[src/rtl/mem_reg_bank.sv]
// DEPTH x WIDTH flip-flop register bank: one write port, one registered read port,
// and a one-word-per-cycle sweep-clear engine. Optional macro WR_FORWARD_EN.
module mem_reg_bank #(
  parameter int WIDTH  = 8,
  parameter int DEPTH  = 8,
  parameter int ADDR_W = 3
) (
  input  logic              clkPE,
  input  logic              rstN,
  input  logic              wrEn,
  input  logic [ADDR_W-1:0] wrAddr,
  input  logic [WIDTH-1:0]  wrData,
  input  logic              rdEn,
  input  logic [ADDR_W-1:0] rdAddr,
  output logic [WIDTH-1:0]  rdData,
  output logic              rdValid,
  input  logic              clr,
  output logic              busy
);

  typedef enum logic {
    S_IDLE  = 1'b0,
    S_CLEAR = 1'b1
  } state_t;

  localparam logic [ADDR_W:0]   LP_DEPTH = (ADDR_W+1)'(DEPTH);
  localparam logic [ADDR_W-1:0] LP_LAST  = ADDR_W'(DEPTH-1);

  state_t            r_state;
  state_t            w_next_state;
  logic [ADDR_W-1:0] r_ptr;
  logic [WIDTH-1:0]  r_mem [DEPTH];
  logic [WIDTH-1:0]  r_rd_data;
  logic              r_rd_valid;
  logic [WIDTH-1:0]  w_rd_word;
  logic              w_idle;
  logic              w_busy;
  logic              w_wr_ok;
  logic              w_rd_ok;
  logic              w_fwd;

  // Handshake: a read accepted at edge N (rdEn=1 in IDLE) presents rdData with
  // rdValid=1 for exactly the cycle after edge N; there is no back-pressure.

  always_ff @(posedge clkPE or negedge rstN) begin
    if (!rstN) r_state <= S_IDLE;
    else       r_state <= w_next_state;
  end

  always_comb begin
    w_next_state = r_state;
    case (r_state)
      S_IDLE:  if (clr) w_next_state = S_CLEAR;
      S_CLEAR: if (r_ptr == LP_LAST) w_next_state = S_IDLE;
      default: w_next_state = S_IDLE;
    endcase
  end

  always_comb begin
    w_idle = (r_state == S_IDLE);
    w_busy = (r_state == S_CLEAR);
  end

  assign w_wr_ok = w_idle && wrEn && ({1'b0, wrAddr} < LP_DEPTH);
  assign w_rd_ok = w_idle && rdEn;

`ifdef WR_FORWARD_EN
  assign w_fwd = w_wr_ok && (wrAddr == rdAddr);
`else
  assign w_fwd = 1'b0;
`endif

  // Out-of-range reads return zero; forwarding only when the write really lands.
  always_comb begin
    w_rd_word = '0;
    if ({1'b0, rdAddr} < LP_DEPTH) w_rd_word = r_mem[rdAddr];
    if (w_fwd) w_rd_word = wrData;
  end

  // Pointer rests at 0 in IDLE so a new sweep always starts at word 0.
  always_ff @(posedge clkPE or negedge rstN) begin
    if (!rstN)                                      r_ptr <= '0;
    else if (r_state == S_CLEAR && r_ptr != LP_LAST) r_ptr <= r_ptr + 1'b1;
    else                                            r_ptr <= '0;
  end

  always_ff @(posedge clkPE or negedge rstN) begin
    if (!rstN) begin
      for (int i = 0; i < DEPTH; i++) r_mem[i] <= '0;
    end else if (r_state == S_CLEAR) begin
      r_mem[r_ptr] <= '0;
    end else if (w_wr_ok) begin
      r_mem[wrAddr] <= wrData;
    end
  end

  always_ff @(posedge clkPE or negedge rstN) begin
    if (!rstN) begin
      r_rd_data  <= '0;
      r_rd_valid <= 1'b0;
    end else begin
      r_rd_valid <= w_rd_ok;
      if (w_rd_ok) r_rd_data <= w_rd_word;
    end
  end

  assign rdData  = r_rd_data;
  assign rdValid = r_rd_valid;
  assign busy    = w_busy;

endmodule

[config.mk]
export PLATFORM = asap7
export DESIGN_NAME = mem_reg_bank
export DESIGN_NICKNAME = d
export VERILOG_FILES = /design/src/rtl/mem_reg_bank.sv
export SDC_FILE = /design/constraint.sdc
export NUM_CORES = 1
export LEC_CHECK = 0
export ABC_AREA = 0
export BUFFER_PORTS_ARGS = -buffer_cell BUFx2_ASAP7_75t_R
export CAP_MARGIN = 30
export CORE_MARGIN = 1
export CORE_UTILIZATION = 25
export CORNER = WC
export DETAILED_ROUTE_END_ITERATION = 10
export SYNTH_ARGS = -nofsm -noshare
export SYNTH_HDL_FRONTEND = slang
export SYNTH_SLANG_ARGS = --single-unit
export TNS_END_PERCENT = 50
[constraint.sdc]
# times in ps, capacitances in fF
create_clock -name clkPE -period 690 [get_ports clkPE]
set_input_delay 103.5 -clock clkPE [delete_from_list [all_inputs] [get_ports clkPE]]
set_output_delay 103.5 -clock clkPE [all_outputs]
set_load 5 [all_outputs]
* Word-level counts from Yosys, hierarchy flattened
Cells that the tools add are included.
Storage, ports and cells: memories 0, bits in latches 0, memory bits (read-only) 0, logic and storage cells 46, register bits after elaboration 77, memory bits (writable) 0, output and inout bits 10, input port bits 19
Operators by class: equality and inequality tests 2, multiplexer cells 14, bitwise operators 6, divide/modulo/power cells 0, $mul 0, reduce and logical (&&, ||, !) cells 6, add/sub/neg operators 1, shift-type cells 0, order comparisons 5
Operator list (count):
- two-way mux 64 bit | 2
- bitwise AND 64 bit | 1
- bitwise mux 64 bit | 1
- inverter 64 bit | 1
- demux 8 bit (select 3 bit) | 2
- two-way mux 8 bit | 4
- binary-select mux 8 bit (select 3 bit) | 1
- >= comparator 4 bit, second input constant | 3
- inverter 3 -> 4 bit | 3
- less-than comparator 4 x 1 -> 1 bit, second input constant | 2
- logical AND 1 bit | 5
- adder 3 x 1 -> 3 bit, second input constant | 1
- equality test 3 bit, second input constant | 1
- two-way mux 3 bit | 1
- != test 3 bit, second input constant | 1
- two-way mux 1 bit | 2
- one-hot mux 1 bit (2 select lines) | 1
- nonzero test 2 bit | 1
- inverter 1 bit | 1

* Depth between registers and ports, before layout
Gate-level depths: netlist of run 1.
depth in word-level cells 8, mapped depth 7, gate-level depth less buffers 4

* Least setup slack after synthesis of run 1
No wires, ideal clock.
kind register to register, start point register r_state (netlist: busy), end point register r_mem[61] (netlist name), slack 333.4 ps, period minus slack after synthesis 356.6 ps, cell stages (with the launch flop) 8, arrival time 322.6 ps, buffers on the path 3, setup time 34.0 ps, cell sequence DFFASRHQNx1 > BUFx12f > INVx8 > OR5x1 > BUFx6f > BUFx12f > OAI21x1 > OA21x2
Between the ends: word-level cells in the longest chain between the ends 3, elaborated cells between the ends (all ways) 4, classes of those cells mux: 1; bitwise: 1; reduce/logical: 2
Ends and longest elaborated chain:
- start, declared | RTL line 29 | state_t r_state;
- start signal, assigned | RTL line 47 | else r_state <= w_next_state;
- inverter 1 bit | RTL line 60 | w_idle = (r_state == S_IDLE);
- logical AND 1 bit | RTL line 64 | assign w_wr_ok = w_idle && wrEn && ({1'b0, wrAddr} < LP_DEPTH);
- nonzero test 2 bit (no line)
- end signal, assigned by index | RTL line 93 | r_mem[wrAddr] <= wrData;
- end, declared | RTL line 32 | logic [WIDTH-1:0] r_mem [DEPTH];
Several ways; a longest one is shown, not always the timed one. A chain may end at the register's enable or synchronous reset.

* Worst setup path in the final report of run 1
start point register r_state (netlist: busy), end point register r_rd_data[2] (netlist: rdData[2])
Between the ends: word-level cells in the longest chain between the ends 2
Ends and longest elaborated chain:
- inverter 1 bit | RTL line 60
- logical AND 1 bit | RTL line 65 | assign w_rd_ok = w_idle && rdEn;
- end signal, assigned | RTL line 103 | if (w_rd_ok) r_rd_data <= w_rd_word;
- end, declared | RTL line 33 | logic [WIDTH-1:0] r_rd_data;
Every way passes these cells.

==> results of run 1 <==
-- sequential cells by signal (all words and copies together) (netlist names) --
register / flops
busy: 1
rdData: 8
rdValid: 1
r_mem: 64
r_ptr: 3
-- final cells by class --
cell class	count	area, µm²	share of cell area, %
Clock buffer	14	1.677	2.453
Timing Repair Buffer	30	2.260	3.306
Tie cell	77	3.368	4.927
Sequential cell	77	29.19	42.70
Inverter	37	1.735	2.538
Multi-Input combinational cell	258	26.80	39.21
Tap cell	114	3.324	4.863
-- routing by layer --
metal	track usage (%)	wire length (µm)
M2	13.31	537
M5	1.839	37
M3	9.631	613
M6	0	0
M4	1.291	126
M7	0	0
-- cell usage in the layout, fill, tap and decap left out --
cell / n
DFFASRHQNx1: 77
TIEHIx1: 77
NAND2x1: 58
OAI21x1: 48
OA21x2: 48
INVx1: 35
BUFx2: 29
AO21x1: 25
AND3x1: 21
NOR2x1: 12
BUFx4: 9
AO32x1: 8
AO33x2: 8
OA31x2: 8
OR4x1: 6
AND2x2: 5
OR3x1: 3
BUFx10: 3
AND5x1: 2
OR5x1: 2
BUFx3: 2
INVx8: 1
XOR2x2: 1
AOI21x1: 1
INVx2: 1
NAND2x2: 1
AND4x1: 1
BUFx5: 1
-- power breakdown --
group	internal, mW	switching (mW)
logic	0.0849	0.0769
clock network	0.0347	0.0341
registers	0.143	0.0384
-- cell families after synthesis --
group / after synthesis / synth area share (%)
compound gates: 146 / 27.23
simple gates: 111 / 16.33
flops: 77 / 47.73
buf+inv: 64 / 8.369
xor+xnor: 1 / 0.2623
other cells: 1 / 0.07153
-- how the worst max path moves through the flow --
stage | to | slack [ps]
global placement | rdData[1]$_DFFE_PN0P_ | 234
floorplan | r_mem[61]$_DFFE_PN0P_ | 333
CTS | rdData[2]$_DFFE_PN0P_ | 223
global route | rdData[5]$_DFFE_PN0P_ | 206
finish | rdData[2]$_DFFE_PN0P_ | 222
detailed placement | rdData[2]$_DFFE_PN0P_ | 222
-- critical path, cell delays in order, from the launching register on --
cell and delay, ps:
DFFASRHQNx1 169, NAND2x1 168, OA31x2 98
==> results by group, run 1 <==
Clock network
  – Root Driver: BUFx4
  – Worst skew pair latency: approximately 93 ps
  – Post_cts resized: 0
  – Post-CTS setup buffer count: 0
  – Clock Path Buffers: 2
  – Clock slew at reported path FFs: between 30 and 40 ps
  – Number of buffers created by CTS: 9
  – Clk sink count: 77
  – CTS Hold Buffers Added: 0
  – CTS tree: built
  – # H-tree levels: 3

Detailed routing
  – Via/cell ratio: ~7
  – DRC viols: 0
  – First-pass DRT Iterations: 3
  – Iter 0 DRT Violations: 120
  – WL final: approximately 1.3 mm
  – WL/cell: 2.166 µm
  – DR vias: about 4100
  – DRT antenna net count: 0

Synth
  – Ys flop type: DFFASRHQNx1
  – Synth Warn #: 1
  – Yosys cell types: 27
  – Most frequent cells after synthesis: DFFASRHQNx1, NAND2x1, OA21x2, OAI21x1, INVx1
  – Post-Syn Area per Cell: ~0.15 µm²
  – Asr flop ratio synth: 100.0%
  – Synth area leaders: DFFASRHQNx1, OAI21x1, NAND2x1
  – Yosys reg bits: between 70 and 80
  – Synth top area share: around 48%
  – Post-synthesis cell area: about 61 µm²
  – Sequential area share after synthesis: 47.73%
  – Most frequent cell after synthesis: DFFASRHQNx1
  – Synth area leader: DFFASRHQNx1
  – Cells after synthesis: 400

Critical path
  – Critical path startpoint: busy$_DFF_PN0_
  – CP max FO: 17
  – RR Startpoint: busy$_DFF_PN0_
  – Critical setup path kind: reg2reg
  – R2R setup slack: 222 ps
  – RR Endpoint: rdData[2]$_DFFE_PN0P_
  – Startpoint types: flip-flop
  – Worst r2r path cells: 2
  – CP required: about 750 ps
  – Setup crit end kind: flip-flop
  – CP arrival: 533 ps

Floorplanning
  – Core area: ~240 µm²
  – IO Pins: 29
  – Die Wd: approximately 18 µm
  – Die area: roughly 310 µm²
  – Chip Height: about 18 µm
  – FP Rows: between 50 and 60
  – Initial Utilization: between 20% and 30%

Finish
  – Diode count: 0
  – Fin util: roughly 28%
  – P&R area growth vs syn: 11.78%
  – Cell area after layout: 68.35 µm²
  – Share of layout cells above drive strength 1: a little under a quarter
  – # fillers: 1095
  – Fin nets: slightly above 500
  – Cell Count, Final, Fillers Out: around 610

Placed design
  – Port Buffers: 28
  – Routability congestion estimate: roughly 0.55
  – Detailed placement HPWL: roughly 930 µm
  – Placed cell area: between 60 and 70 µm²
  – Placed Cells: between 500 and 600
  – Pre-CTS WS: 222.5 ps

Global route
  – Global-route wire length before repair: roughly 2.0 mm
  – Vias in the first global route: ~3500
  – All-Layer GR Usage: 5.290%
  – Remaining global-route overflow: 0
  – Largest net degree at the start of global routing: 48

Power and ir drop
  – Pwr dens: 6031 nW/µm²
  – Max rail drop VDD: roughly 2200 µV
  – Leakage Power: around 670 nW
  – Total power: 0.4122 mW

Min path
  – Worst hold path endpoint: busy$_DFF_PN0_
  – Hold Path Stages: 3
  – Hold WC Path Type: in2reg
  – Min-delay src: clr

Run
  – Maxcap violations: 0

STA
  – Setup TNS: 0 ps
  – RSZ-0062 raised after global routing: no
  – Slew @ Worst Pin: 267.1 ps
  – Period utilisation layout: 67.88%
  – Post-route setup slack: about 220 ps
  – Final Max Tran Viols: 0
  – Period minus WS final: around 470 ps
  – Fin. Hold Viols: 0
  – Final Setup Violations: 0
  – Max frequency: 2.135 GHz
  – Slew margin rel.: between 15 and 20%
  – Hold slack: around 36 ps
  – Final setup skew: roughly 6.1 ps

Status
  – Status: finished, final reports clean
Note: power is estimated with default switching activity, not from simulation.
==> inputs of run 2 (changes only) <==
Clock period 690 ps to 410 ps, I/O delays scaled along.
==> results by group, run 2 (synthesis results as in run 1) <==
Status
  – Status: finished, final reports clean (unchanged)

STA
  – Final Max Tran Viols: 0 (unchanged)
  – Slew margin rel.: 34.06% (was 16.53%)
  – Slew @ Worst Pin: 211.0 ps (was 267.1 ps)
  – Fin. Hold Viols: 0 (unchanged)
  – Setup TNS: 0 ps (unchanged)
  – RSZ-0062 raised after global routing: no (unchanged)
  – Final setup skew: 5.797 ps (was 6.137 ps)
  – Hold slack: 6.226 ps (was 36.21 ps)
  – Period minus WS final: 384.0 ps (was 468.4 ps)
  – Final Setup Violations: 0 (unchanged)
  – Post-route setup slack: 26.03 ps (was 221.6 ps)
  – Period utilisation layout: 93.65% (was 67.88%)
  – Max frequency: 2.604 GHz (was 2.135 GHz)

Critical path
  – Worst r2r path cells: 6 (was 2)
  – Cell Chain, Critical Path: BUFx2 -> NAND2x2 -> OR4x1 -> BUFx3 -> OAI21x1 -> OA21x2 (was NAND2x1 -> OA31x2)
  – Critical path's largest stage delay: 91 ps (was 169 ps)
  – R2R setup slack: 26 ps (was 222 ps)
  – RR Startpoint: busy$_DFF_PN0_ (unchanged)
  – Critical setup path kind: reg2reg (unchanged)
  – Setup crit end kind: flip-flop (unchanged)
  – Startpoint types: flip-flop (unchanged)
  – RR Endpoint: r_mem[34]$_DFFE_PN0P_ (was rdData[2]$_DFFE_PN0P_)
  – CP max FO: 16 (was 17)
  – Slowest-stage cell, CP: DFFASRHQNx1 (unchanged)
  – CP required: 475 ps (was 755 ps)
  – CP arrival: 449 ps (was 533 ps)

Detailed routing
  – First-pass DRT Iterations: 6 (was 3)
  – WL M2: 528 µm (was 537 µm)
  – Iter 0 DRT Violations: 123 (was 120)
  – WL final: 1.342 mm (was 1.315 mm)
  – WL/cell: 2.158 µm (was 2.166 µm)
  – DRC viols: 0 (unchanged)
  – DR vias: 4191 (was 4133)
  – M3 WL: 644 µm (was 613 µm)
  – Via/cell ratio: 6.738 (was 6.809)
  – DRT antenna net count: 0 (unchanged)
  – M4 wire length: 135 µm (was 126 µm)

Global route
  – Vias in the first global route: 3741 (was 3544)
  – Remaining global-route overflow: 0 (unchanged)
  – All-Layer GR Usage: 5.431% (was 5.290%)
  – Global-route wire length before repair: 2.082 mm (was 2.011 mm)
  – Largest net degree at the start of global routing: 41 (was 48)

Placed design
  – Pre-CTS WS: 33.97 ps (was 222.5 ps)
  – Routability congestion estimate: 0.5694 (was 0.5483)
  – Detailed placement HPWL: 960.4 µm (was 932.3 µm)
  – Port Buffers: 28 (unchanged)

Clock network
  – # H-tree levels: 3 (unchanged)
  – Clock Path Buffers: 2 (unchanged)
  – Clock slew at reported path FFs: 34 ps (was 33 ps)
  – Number of buffers created by CTS: 9 (unchanged)
  – CTS tree: built (unchanged)
  – Post_cts resized: 0 (unchanged)
  – Worst skew pair latency: 94 ps (was 93 ps)
  – Root Driver: BUFx4 (unchanged)
  – Clk sink count: 77 (unchanged)

Finish
  – Fin nets: 522 (was 509)
  – # fillers: 1103 (was 1095)
  – Commonest cells after routing, fill and taps aside: DFFASRHQNx1, TIEHIx1, NAND2x1, OAI21x1, OA21x2 (unchanged)
  – Max FFs per register: 64 (unchanged)
  – Diode count: 0 (unchanged)
  – P&R area growth vs syn: 13.97% (was 11.78%)
  – Fin util: 29.02% (was 28.46%)
  – Largest Register: r_mem (unchanged)
  – Multi-input logic area: 26.80 µm² (unchanged)
  – Sequential cell area: 29.19 µm² (unchanged)
  – Share of layout cells above drive strength 1: 25.98% (was 23.73%)

Floorplanning
  – Initial Utilization: 25.46% (unchanged)
  – FP Rows: 57 (unchanged)
  – Core area: 240.2 µm² (unchanged)
  – Die Wd: 17.64 µm (unchanged)
  – Die area: 311.1 µm² (unchanged)
  – IO Pins: 29 (unchanged)
  – Chip Height: 17.64 µm (unchanged)

Power and ir drop
  – NetSw: 0.2540 mW (was 0.1494 mW)
  – Power share of the clock group: 17.1% (was 16.7%)
  – Sequential power share: 43.0% (was 43.9%)
  – Int Pwr: 0.4447 mW (was 0.2622 mW)
  – Pwr dens: 10040 nW/µm² (was 6031 nW/µm²)
  – Combinational share of power: 39.9% (was 39.4%)
  – Total power: 0.6994 mW (was 0.4122 mW)
  – Max rail drop VDD: 3810 µV (was 2166 µV)
  – Leakage Power: 694.4 nW (was 666.3 nW)
  – Switching Share: 36.31% (was 36.23%)

Run
  – Maxcap violations: 0 (unchanged)

Min path
  – Hold WC Path Type: in2async (was in2reg)
-- run 2: critical path, delay by kind of cell (launching register included) --
kind / cells / cell delay [ps]
simple gates: 2 / 87
flops: 1 / 91
compound gates: 2 / 58
buf+inv: 2 / 114
-- run 2: timing repair --
item                      4_1_cts  5_1_grt
hold endpoints to repair       30        0
hold buffers                    2        0
setup buffers                   0        0
-- run 2: worst max path at each step --
stage / startpoint / to / slack (ps) / cells after the start
floorplan: busy$_DFF_PN0_ / r_mem[61]$_DFFE_PN0P_ / 53 / 7
global placement: busy$_DFF_PN0_ / r_mem[34]$_DFFE_PN0P_ / 39 / 6
detailed placement: busy$_DFF_PN0_ / r_mem[34]$_DFFE_PN0P_ / 34 / 6
CTS: busy$_DFF_PN0_ / busy / 25 / 3
global route: busy$_DFF_PN0_ / busy / 14 / 3
finish: busy$_DFF_PN0_ / r_mem[34]$_DFFE_PN0P_ / 26 / 6
-- run 2: final cells by class --
type                    count  area share, %
flip-flops and latches     77          41.88
multi-input cells         258          38.45
repair buffers             43          4.874
tie cells                  77          4.833
well taps                 114          4.770
inverters                  37          2.490
clock buffers              14          2.469
clock inverters             2         0.2301
-- run 2: metrics by stage --
| step | cells | area [µm²] |
|---|---|---|
| floorplan | 476 | 64.47 |
| global placement | 604 | 67.67 |
| detailed placement | 604 | 67.67 |
| CTS | 622 | 69.69 |
| global route | 622 | 69.69 |
| finish | 622 | 69.69 |
-- run 2: power groups by stage --
| stage | Sequential, mW | Combinational [mW] | Clock, mW |
|---|---|---|---|
| after floorplan | 0.294 | 0.248 | 0 |
| after global placement | 0.303 | 0.276 | 0 |
| after detailed placement | 0.305 | 0.279 | 0 |
| after CTS | 0.300 | 0.280 | 0.122 |
| after global routing | 0.305 | 0.294 | 0.127 |
| final | 0.300 | 0.279 | 0.120 |
-- run 2: metal layers --
metal / global-route usage (%) / up-vias / part of all wire (%)
M6: 0 / 0 / 0
M5: 1.561 / 0 / 2.5
M7: 0 / - / 0
M1: - / 1511 / -
M3: 10.31 / 261 / 48
M4: 1.662 / 34 / 10
M2: 13.15 / 2385 / 39
==> inputs of run 3 (changes only) <==
Settings changed: CORE_MARGIN 1 to 1.2.
==> results by group, run 3 (synthesis results as in run 1) <==
Floorplanning
  – Initial Utilization: 25.55% (was 25.46%)
  – Die Wd: 18.04 µm (was 17.64 µm)
  – IO Pins: 29 (unchanged)
  – Die area: 325.4 µm² (was 311.1 µm²)
  – Chip Height: 18.04 µm (was 17.64 µm)
  – Core area: 239.3 µm² (was 240.2 µm²)
  – FP Rows: 57 (unchanged)

Critical path
  – RR Endpoint: r_mem[45]$_DFFE_PN0P_ (was r_mem[34]$_DFFE_PN0P_)
  – Critical path's largest stage delay: 108 ps (was 91 ps)
  – CP arrival: 310 ps (was 449 ps)
  – Buf/Inv on CP: 3 (was 2)
  – CP required: 349 ps (was 475 ps)
  – Critical setup path kind: reg2out (was reg2reg)
  – Setup crit end kind: output port (was flip-flop)
  – Worst r2r path cells: 6 (unchanged)
  – RR Startpoint: busy$_DFF_PN0_ (unchanged)
  – Slowest-stage cell, CP: DFFASRHQNx1 (unchanged)
  – Startpoint types: flip-flop (unchanged)
  – Cell Chain, Critical Path: BUFx6f -> INVx8 -> BUFx2 (was BUFx2 -> NAND2x2 -> OR4x1 -> BUFx3 -> OAI21x1 -> OA21x2)
  – CP max FO: 10 (was 16)
  – R2R setup slack: 40 ps (was 26 ps)
  – Crit-path leading delay family: flip-flops (was buffers and inverters)

Clock network
  – Root Driver: BUFx4 (unchanged)
  – CTS tree: built (unchanged)
  – Clock Path Buffers: 2 (unchanged)
  – Post-CTS setup buffer count: 0 (unchanged)
  – Number of buffers created by CTS: 9 (unchanged)
  – Clk sink count: 77 (unchanged)
  – Clock slew at reported path FFs: 36 ps (was 34 ps)
  – # H-tree levels: 3 (unchanged)
  – Worst skew pair latency: 93 ps (was 94 ps)

Power and ir drop
  – Max rail drop VDD: 2695 µV (was 3810 µV)
  – Pwr dens: 10080 nW/µm² (was 10040 nW/µm²)
  – Leakage Power: 694.9 nW (was 694.4 nW)

STA
  – Fin. Hold Viols: 0 (unchanged)
  – RSZ-0062 raised after global routing: no (unchanged)
  – Slew @ Worst Pin: 212.5 ps (was 211.0 ps)
  – Final Max Tran Viols: 0 (unchanged)
  – Final setup skew: 5.556 ps (was 5.797 ps)
  – Slew margin rel.: 33.60% (was 34.06%)
  – Final Setup Violations: 0 (unchanged)
  – Period utilisation layout: 90.62% (was 93.65%)
  – Setup TNS: 0 ps (unchanged)
  – Period minus WS final: 371.5 ps (was 384.0 ps)
  – Max frequency: 2.691 GHz (was 2.604 GHz)
  – Post-route setup slack: 38.45 ps (was 26.03 ps)

Finish
  – Multi-input logic area: 26.80 µm² (unchanged)
  – Share of layout cells above drive strength 1: 25.84% (was 25.98%)
  – Sequential cell area: 29.19 µm² (unchanged)
  – Diode count: 0 (unchanged)
  – Largest Register: r_mem (unchanged)
  – Commonest cells after routing, fill and taps aside: DFFASRHQNx1, TIEHIx1, NAND2x1, OAI21x1, OA21x2 (unchanged)
  – Fin nets: 521 (was 522)
  – # fillers: 1060 (was 1103)
  – P&R area growth vs syn: 13.90% (was 13.97%)
  – Max FFs per register: 64 (unchanged)

Global route
  – All-Layer GR Usage: 5.139% (was 5.431%)
  – Largest net degree at the start of global routing: 37 (was 41)
  – Remaining global-route overflow: 0 (unchanged)
  – Global-route wire length before repair: 2.070 mm (was 2.082 mm)
  – Vias in the first global route: 3700 (was 3741)

Min path
  – Hold WC Path Type: in2async (unchanged)

Placed design
  – Detailed placement HPWL: 1.001 mm (was 960.4 µm)
  – Port Buffers: 28 (unchanged)
  – Routability congestion estimate: 0.5401 (was 0.5694)
  – Pre-CTS WS: 44.74 ps (was 33.97 ps)

Detailed routing
  – WL/cell: 2.182 µm (was 2.158 µm)
  – M4 wire length: 152 µm (was 135 µm)
  – DRT antenna net count: 0 (unchanged)
  – Iter 0 DRT Violations: 118 (was 123)
  – M3 WL: 616 µm (was 644 µm)
  – WL final: 1.355 mm (was 1.342 mm)
  – First-pass DRT Iterations: 4 (was 6)
  – WL M2: 554 µm (was 528 µm)
  – DRC viols: 0 (unchanged)
  – DR vias: 4178 (was 4191)
  – Via/cell ratio: 6.728 (was 6.738)

Status
  – Status: finished, final reports clean (unchanged)

Run
  – Maxcap violations: 0 (unchanged)
-- run 3: changes by cell type in the layout (fill, tap and decap cells not counted) --
cell	change
BUFx2	-3
BUFx3	+2
-- run 3: per-layer routing --
metal	up-vias	GRT usage (%)	part of all wire, %
M4	24	1.993	11
M6	0	0	0
M7	-	0	0
M2	2377	12.64	41
M3	268	9.278	45
M5	0	1.442	2.4
M1	1509	-	-
-- run 3: how the worst max path moves through the flow --
stage                   startpoint                    end  slack, ps  cells after the start
floorplan           busy$_DFF_PN0_  r_mem[61]$_DFFE_PN0P_         53                      7
global placement    busy$_DFF_PN0_  r_mem[33]$_DFFE_PN0P_         50                      6
detailed placement  busy$_DFF_PN0_  r_mem[45]$_DFFE_PN0P_         45                      6
CTS                 busy$_DFF_PN0_                   busy         35                      3
global route        busy$_DFF_PN0_                   busy         24                      3
finish              busy$_DFF_PN0_                   busy         38                      3
-- run 3: what timing repair did --
action	4_1_cts	5_1_grt
hold buffers	2	0
resized for setup	0	0
endpoints found under the setup margin	0	0
hold endpoints to repair	35	0
-- run 3: layout make-up --
type	count	share of cell area [%]
Clock buffer	14	2.470
Clock inverter	2	0.2303
Inverter	37	2.491
Multi-Input combinational cell	258	38.48
Sequential cell	77	41.91
Tap cell	114	4.773
Tie cell	77	4.836
Timing Repair Buffer	42	4.815
-- run 3: power breakdown --
part / internal (mW) / total, mW / switching (mW) / leakage, nW
sequential: 0.240 / 0.302 / 0.0617 / 154
clock: 0.0615 / 0.121 / 0.0595 / 32.4
combinational: 0.143 / 0.280 / 0.136 / 509
total: 0.445 / 0.702 / 0.257 / 695
-- run 3: per-stage QoR --
step           power, mW  cells  hold slack (ps)  area [µm²]  util [%]
6_report          0.7023    621            12.90       69.65     29.10
5_1_grt           0.7290    621            8.316       69.65     29.10
4_1_cts           0.7055    621            10.80       69.65     29.10
3_5_place_dp      0.5861    603            92.70       67.62     28.25
3_3_place_gp      0.5807    603            89.56       67.62     28.25
2_1_floorplan     0.5418    476            33.25       64.47         -
